**config.mk**
```make
export PLATFORM = ihp-sg13g2
export DESIGN_NAME = buyruk_sirala
export DESIGN_NICKNAME = d
export VERILOG_FILES = /design/src/rtl/buyruk_sirala_pkg.sv /design/src/rtl/buyruk_sirala_fifo.sv /design/src/rtl/buyruk_sirala.sv
export SDC_FILE = /design/constraint.sdc
export NUM_CORES = 1
export LEC_CHECK = 0
export BUFFER_PORTS_ARGS = -buffer_cell sg13g2_buf_2
export CORE_ASPECT_RATIO = 0.8
export CORE_MARGIN = 18
export CORE_UTILIZATION = 56
export CTS_CLUSTER_DIAMETER = 30
export DETAILED_ROUTE_END_ITERATION = 8
export GPL_TIMING_DRIVEN = 0
export PLACE_DENSITY = 0.81
export RECOVER_POWER = 50
export SLEW_MARGIN = 30
export SYNTH_ARGS = -nofsm -noshare
export SYNTH_HDL_FRONTEND = slang
export SYNTH_SLANG_ARGS = --single-unit
```
**constraint.sdc**
```tcl
create_clock -name clk -period 1.2 [get_ports clk]
set_input_delay 0 -clock clk [delete_from_list [all_inputs] [get_ports clk]]
set_output_delay 0 -clock clk [all_outputs]
set_load 0.01 [all_outputs]
```
**src/rtl/buyruk_sirala_pkg.sv**
```systemverilog
// bib_paket: shared ALU opcode constants and issuer FSM states
package bib_paket;
  localparam logic [2:0] TOPLA      = 3'b000;
  localparam logic [2:0] CIKAR      = 3'b001;
  localparam logic [2:0] B_AND      = 3'b010;
  localparam logic [2:0] B_OR       = 3'b011;
  localparam logic [2:0] AND_R      = 3'b100;
  localparam logic [2:0] OR_R       = 3'b101;
  localparam logic [2:0] CIFT_ESLIK = 3'b110;
  localparam logic [2:0] TEK_ESLIK  = 3'b111;
  typedef enum logic [1:0] {BOS, BEKLE, SONUC} durum_t;
endpackage

```
**src/rtl/buyruk_sirala_fifo.sv**
```systemverilog
// buyruk_fifo: instruction FIFO; full/empty come from the occupancy count
module buyruk_fifo #(
  parameter int DERINLIK = 4,
  parameter int W = 9
) (
  input  logic                          clk,
  input  logic                          rst_n,
  input  logic                          push,
  input  logic                          pop,
  input  logic [W-1:0]                  din,
  output logic [W-1:0]                  dout,
  output logic                          full,
  output logic                          empty,
  output logic [$clog2(DERINLIK):0]     count
);
  localparam int AW = $clog2(DERINLIK);
  logic [W-1:0] mem [DERINLIK];
  logic [AW-1:0] wp, rp;
  logic wr, rd;
  assign wr = push && !full;
  assign rd = pop && !empty;
  assign full = count == (AW+1)'(DERINLIK);
  assign empty = count == '0;
  assign dout = mem[rp];
  always_ff @(posedge clk or negedge rst_n)
    if (!rst_n) begin
      wp <= '0;
      rp <= '0;
      count <= '0;
    end else begin
      wp <= wp + AW'(wr);
      rp <= rp + AW'(rd);
      count <= count + (AW+1)'(wr) - (AW+1)'(rd);
    end
  always_ff @(posedge clk)
    if (wr) mem[wp] <= din;
endmodule

```
**src/rtl/buyruk_sirala.sv**
```systemverilog
// buyruk_sirala: queues 9-bit ALU instructions, issues them one at a time and returns each result
module buyruk_sirala
  import bib_paket::*;
#(
  parameter int DERINLIK = 4,
  parameter int ALU_GECIKME = 1
) (
  input  logic                       clk,
  input  logic                       rst_n,
  input  logic                       in_valid,
  input  logic [8:0]                 in_buyruk,
  output logic                       in_ready,
  output logic [8:0]                 alu_buyruk,
  input  logic [3:0]                 alu_sonuc,
  output logic                       out_valid,
  output logic [3:0]                 out_sonuc,
  output logic [2:0]                 out_op,
  input  logic                       out_ready,
  output logic [$clog2(DERINLIK):0]  dolu_say,
  output logic [7:0]                 tamam_say,
  output logic                       mesgul
);
  localparam int SW = $clog2(ALU_GECIKME + 1);
  durum_t durum, sonraki;
  logic [SW-1:0] sayac;
  logic [8:0] bas;
  logic dolu, bos, pop;
  buyruk_fifo #(.DERINLIK(DERINLIK), .W(9)) u_fifo (
    .clk(clk), .rst_n(rst_n), .push(in_valid), .pop(pop), .din(in_buyruk),
    .dout(bas), .full(dolu), .empty(bos), .count(dolu_say)
  );
  assign in_ready = !dolu;
  assign pop = durum == BOS && !bos;
  assign mesgul = durum != BOS || !bos;
  always_comb
    sonraki = durum == BOS   ? (bos ? BOS : BEKLE) :
              durum == BEKLE ? (sayac == SW'(1) ? SONUC : BEKLE) :
                               (out_ready ? BOS : SONUC);
  always_ff @(posedge clk or negedge rst_n)
    if (!rst_n) durum <= BOS;
    else durum <= sonraki;
  // alu_buyruk only changes on a pop so the ALU input never glitches
  always_ff @(posedge clk or negedge rst_n)
    if (!rst_n) begin
      alu_buyruk <= '0;
      sayac <= '0;
      out_valid <= 1'b0;
      out_sonuc <= '0;
      out_op <= '0;
      tamam_say <= '0;
    end else begin
      if (pop) begin
        alu_buyruk <= bas;
        sayac <= SW'(ALU_GECIKME);
      end
      if (durum == BEKLE) begin
        if (sayac == SW'(1)) begin
          out_sonuc <= alu_sonuc;
          out_op <= alu_buyruk[8:6];
          out_valid <= 1'b1;
        end else sayac <= sayac - SW'(1);
      end
      if (durum == SONUC && out_ready) begin
        out_valid <= 1'b0;
        tamam_say <= tamam_say + 8'd1;
      end
    end
endmodule

```
==> impl_metrics.ini, run 1 <==
[route]
drt_iter0_markers = 61
finalWirelength_mm = 8.907
wl_metal3_mm = 4.065
vias = 1985
wl_metal2_mm = 4.740
dr.pass1.iters = 4
wl_per_cell_microns = 25.52
drc = 0
wl_metal4_microns = 101
via_per_inst = 5.688
ant_nets = 0

[power]
ir_drop_mv = 9.737
powerDensity_mw_per_mm2 = 1346
power_mw = 9.633
leakagePower_nw = 219.6

[final_layout]
final_common_cell = dfrbpq_1
layout_common_cells = dfrbpq_1, mux2_1, buf_1
stdcell_count = 349
fin_nets = 359
final_area_sq_mm = 0.007154
syn_to_final_growth_pct = 26.38
drive_above_1_share = 0.1748
n_antenna_cell = 0

[status]
status = complete, but fails checks
failed_checks = fanout limit

[synthesis]
yosys-top-cells-area = dfrbpq_1, mux2_1, mux4_1, xnor2_1, buf_8
synth_area_sq_mm = 0.005661
ys_ff_latch = 71
yosysWarnings = 1
seq_area_frac_synth = 0.6144
ys_types = 34
synthCells = 210
avgSynthCellArea_sq_um = 26.96
synth_top_area_share = 0.6144
yosys.area.top_type = dfrbpq_1

[cts]
cts_tree = built
root_buffer = buf_4
clock_sinks = 71
cts_max_path_buffers = 2
clkLatencyLatePin_ns = 0.33
cts_buffers = 17
clk_pin_slew_worst_paths_ns = 0.03
h-tree-depth = 4

[sta]
finalSetupTns_ns = 0
maxSlewHeadroom = 0.8987
worst_pin_slew_ns = 0.2540
fin_worst_skew_ns = 0.002016
final_max_slew_viol_count = 0
period_share = 0.9537
post-route-min-period_ns = 1.144
setup_viol = 0
fmax_ghz = 0.8738
finalHoldViolations = 0
drv_fanout = 1

[floorplan]
core_area_sq_mm = 0.009723
num_rows = 23
die_x_microns = 148.4
die_h_microns = 125.9
io_pins = 47
n_tap_cell = 0
start_util = 0.5822
die_area_sq_mm = 0.01869

[setup_path]
startpoint_type = flop
cp_cell_sequence = buf_1, nand2b_2, and4_1, buf_8, buf_8, mux2_1
critPathMaxStageDelay_ns = 0.20
critPathArrivalTime_ns = 1.36
critical_path_class = reg2reg
required_ns = 1.41
cp-end-kind = flop
cp_max_fo = 8
cp_slowest_cell = and4_1
crit_path_frequent_cell = buf_8

[global_routing]
globalRouteOverflowTotal = 0
grt_pass1_wl_mm = 14.62
antenna_found_initial = 0
grt_start_max_net_pins = 17
track_usage = 0.07127
grt_pass1_vias = 2200

[place]
io_buffers = 46
placedCellCount = 307
place.gp.congestion = 0.4684
dp_hpwl_mm = 6.456
place_area_sq_mm = 0.006448

[hold_path]
hp-class = in2reg

[job]
maxCapViolations = 0
[Yosys cell counts]
library cell	count
mux2_2	3
tiehi	1
nand4_1	3
buf_4	2
a221oi_1	1
mux2_1	50
nor2b_2	2
and4_1	2
nand2b_1	3
dfrbpq_1	71
xor2_1	3
a22oi_1	1
buf_2	1
mux4_1	9
a21oi_1	3
nor4_1	1
nand3b_1	3
nor3_2	3
nor2_2	1
inv_1	6
xnor2_1	9
o21ai_1	3
buf_1	2
nor3_1	1
or2_2	1
or3_1	1
nand2_2	1
nor2b_1	3
nor2_1	3
nand2b_2	1
a21o_1	1
buf_8	4
nand3_1	5
nand2_1	6
[kinds of logic after synthesis]
logic type | after synthesis | share of synthesized area
flops | 71 | 0.6144
mux | 62 | 0.2314
simple gates | 40 | 0.07404
other cells | 1 | 0.001282
buf+inv | 15 | 0.03173
xor+xnor | 12 | 0.03077
compound gates | 9 | 0.01634
[per-stage QoR]
step                      setup slack, ns  utilization  hold slack, ns
after floorplan                    0.2318            -         0.07382
after global placement             0.1911       0.6512          0.1593
after detailed placement          -0.2517       0.6632          0.1598
after CTS                        0.007750       0.7384         0.03349
after global routing            -0.003483       0.7358         0.05497
final                             0.05552       0.7358         0.05220
[path summary, 6_finish.rpt]
path                                           start                         end  slack (ns)  depth (start not counted)
max in group asynchronous                      rst_n   alu_buyruk[8]$_DFFE_PN0P_        0.48                          4
max                        u_fifo.count[1]$_DFF_PN0_  u_fifo.mem[1][1]$_DFFE_PP_        0.06                          6
min in group asynchronous                      rst_n    out_sonuc[2]$_DFFE_PN0P_        0.09                          2
min                                         in_valid  u_fifo.mem[0][3]$_DFFE_PP_        0.05                          4
min reg2reg                 tamam_say[7]$_DFFE_PN0P_    tamam_say[7]$_DFFE_PN0P_        0.28                          1
max reg2reg                u_fifo.count[1]$_DFF_PN0_  u_fifo.mem[1][1]$_DFFE_PP_        0.06                          6
[sequential cells by signal, summed over array words and instances (netlist names)]
| name | cells |
|---|---|
| out_sonuc | 4 |
| u_fifo.count | 3 |
| tamam_say | 8 |
| u_fifo.rp | 2 |
| alu_buyruk | 9 |
| sayac | 1 |
| out_op | 3 |
| u_fifo.wp | 2 |
| out_valid | 1 |
| durum | 2 |
| u_fifo.mem | 36 |
[power breakdown]
part,total [mW],internal [mW],switching [mW]
sequential,5.22,4.78,0.438
clock,1.66,1.03,0.639
combinational,2.75,1.72,1.02
[worst max-delay path: cells and delay by family (launching register included)]
family,cells,cell delay [ns]
and+or+nand+nor,2,0.36
buffers and inverters,3,0.34
DFF,1,0.18
muxes,1,0.16
[cell type report]
class                      instances  area (sq um)
buffer                             9         147.0
clock buffer                      17         391.9
clock inverter                     9         48.99
fill                             395          2569
inverter                           6         32.66
multi-input combinational        123          1996
sequential                        71          3478
tie                               36         261.3
timing repair buffer              78         798.3
[metal layers]
layer,vias up,track usage,share of wire
Metal1,1058,-,-
Metal4,0,0,0.011
Metal5,-,0,0
Metal3,20,0.1196,0.46
Metal2,907,0.1713,0.53
[what timing repair did]
| action | 4_1_cts | 5_1_grt |
|---|---|---|
| gates resized for setup | 14 | 3 |
| setup buffers | 1 | 1 |
| pin swaps | 0 | 1 |
| hold endpoints to repair | 46 | 0 |
| hold buffers | 14 | 0 |
| endpoints found under the setup margin | 41 | 32 |
Note: power is estimated with default switching activity, not from simulation.
==> inputs of run 2 (changes only) <==
--- a/config.mk
+++ b/config.mk
@@ -13,7 +13,7 @@
 export DETAILED_ROUTE_END_ITERATION = 8
 export GPL_TIMING_DRIVEN = 0
 export PLACE_DENSITY = 0.81
-export RECOVER_POWER = 50
+export RECOVER_POWER = 25
 export SLEW_MARGIN = 30
 export SYNTH_ARGS = -nofsm -noshare
 export SYNTH_HDL_FRONTEND = slang
==> run 2 against run 1 <==
  * The run still ends with fanout limit unresolved
  * Clock skew barely moved
  * Final area is 0.56% higher
  * Flip-flop and latch count stayed put
  * Cell count unchanged
  * Sequential share of layout area down 0.27 points
  * Largest cell class unchanged
  * Largest power group unchanged
==> impl_metrics.ini, run 2 (same netlist as run 1, synthesis figures left out) <==
[status]
status = complete, but fails checks
failed_checks = fanout limit

[global_routing]
grt_start_max_net_pins = 17
track_usage = 0.07127
grt_pass1_wl_mm = 14.62
antenna_found_initial = 0
globalRouteOverflowTotal = 0
grt_pass1_vias = 2200

[power]
power_mw = 9.704
leakagePower_nw = 219.7
ir_drop_mv = 9.756
powerDensity_mw_per_mm2 = 1349

[route]
ant_nets = 0
wl_metal3_mm = 4.073
wl_per_cell_microns = 25.59
finalWirelength_mm = 8.931
wl_metal4_microns = 98
drc = 0
drt_iter0_markers = 66
via_per_inst = 5.605
vias = 1956
dr.pass1.iters = 4
dr.max_layer_used = Metal4
wl_metal2_mm = 4.758

[final_layout]
largest_reg_flops = 36
largest_register = u_fifo.mem
top_regs = u_fifo.mem x36, alu_buyruk x9, tamam_say x8
syn_to_final_growth_pct = 27.08
final_area_sq_mm = 0.007194
drive_above_1_share = 0.2378
layout_common_cells = dfrbpq_1, mux2_1, buf_2
n_antenna_cell = 0
fin_nets = 359
final_common_cell = dfrbpq_1

[sta]
setup_viol = 0
post-route-min-period_ns = 1.149
fin_worst_skew_ns = 0.002096
worst_slack_ns = 0.05081
finalHoldViolations = 0
worst_pin_slew_ns = 0.2563
period_share = 0.9577
whs_ns = 0.05199
maxSlewHeadroom = 0.8978
finalSetupTns_ns = 0
final_max_slew_viol_count = 0
drv_fanout = 1
fmax_ghz = 0.8702

[setup_path]
reg2reg_depth = 6
critPathMaxStageDelay_ns = 0.20
critical_path_class = reg2reg
critPathArrivalTime_ns = 1.36
required_ns = 1.41
cp_max_fo = 8
cp_slowest_cell = and4_1
cp_cell_sequence = buf_1, nand2b_2, and4_1, buf_8, buf_8, mux2_1
reg2reg_slack_ns = 0.05
cp-end-kind = flop
crit_path_frequent_cell = buf_8
startpoint_type = flop

[floorplan]
start_util = 0.5822
die_x_microns = 148.4
die_h_microns = 125.9
core_area_sq_mm = 0.009723
io_pins = 47
num_rows = 23
die_area_sq_mm = 0.01869
n_tap_cell = 0

[place]
place_area_sq_mm = 0.006448
post-place-ws_ns = -0.2517
place.gp.congestion = 0.4684
io_buffers = 46
dp_hpwl_mm = 6.456

[cts]
cts_buffers = 17
cts_max_path_buffers = 2
clk_pin_slew_worst_paths_ns = 0.03
cts_tree = built
clkLatencyLatePin_ns = 0.33
clock_sinks = 71
root_buffer = buf_4
h-tree-depth = 4

[hold_path]
hp-class = in2reg
hold_depth = 4

[job]
maxCapViolations = 0
## run 2: timing repair
item	4_1_cts	5_1_grt
setup buffers	1	1
endpoints found under the setup margin	41	32
endpoints found under the hold margin	46	0
cloned	0	0
resized for setup	14	3
pin swaps	0	1
hold buffers	14	0
## run 2: path summary, 6_finish.rpt
| path | startpoint | to |
|---|---|---|
| worst max-delay path | u_fifo.count[1]$_DFF_PN0_ | u_fifo.mem[1][1]$_DFFE_PP_ |
| worst min-delay path | in_valid | u_fifo.mem[0][3]$_DFFE_PP_ |
| worst max register to register | u_fifo.count[1]$_DFF_PN0_ | u_fifo.mem[1][1]$_DFFE_PP_ |
| worst min register to register | tamam_say[7]$_DFFE_PN0P_ | tamam_say[7]$_DFFE_PN0P_ |
| max in group asynchronous | rst_n | alu_buyruk[8]$_DFFE_PN0P_ |
| min in group asynchronous | rst_n | out_sonuc[1]$_DFFE_PN0P_ |
## run 2: critical path: cells and delay by family, from the launching register on
family / cells / cell delay [ns]
buf+inv: 3 / 0.33
flops: 1 / 0.18
mux: 1 / 0.16
simple gates: 2 / 0.36
## run 2: cell type report
type                       instances  area, sq um
clock buffer                      17        391.9
clock inverter                     9        48.99
inverter                           6        32.66
fill                             383         2529
sequential                        71         3478
tie                               36        261.3
timing repair buffer              78        838.3
buffer                             9        147.0
multi-input combinational        123         1996
## run 2: routing by layer
metal,up-vias,global-route usage
Metal1,1055,-
Metal2,884,0.1713
Metal3,17,0.1196
Metal4,0,0
Metal5,-,0
## run 2: power by group
part	switching, mW	internal [mW]
clock network	0.640	1.03
registers	0.442	4.78
logic	1.03	1.78
## run 2: through the flow
step                instances    util
finish                    349  0.7399
global route              349  0.7399
CTS                       348  0.7384
detailed placement        307  0.6632
global placement          291  0.6512
floorplan                 245       -
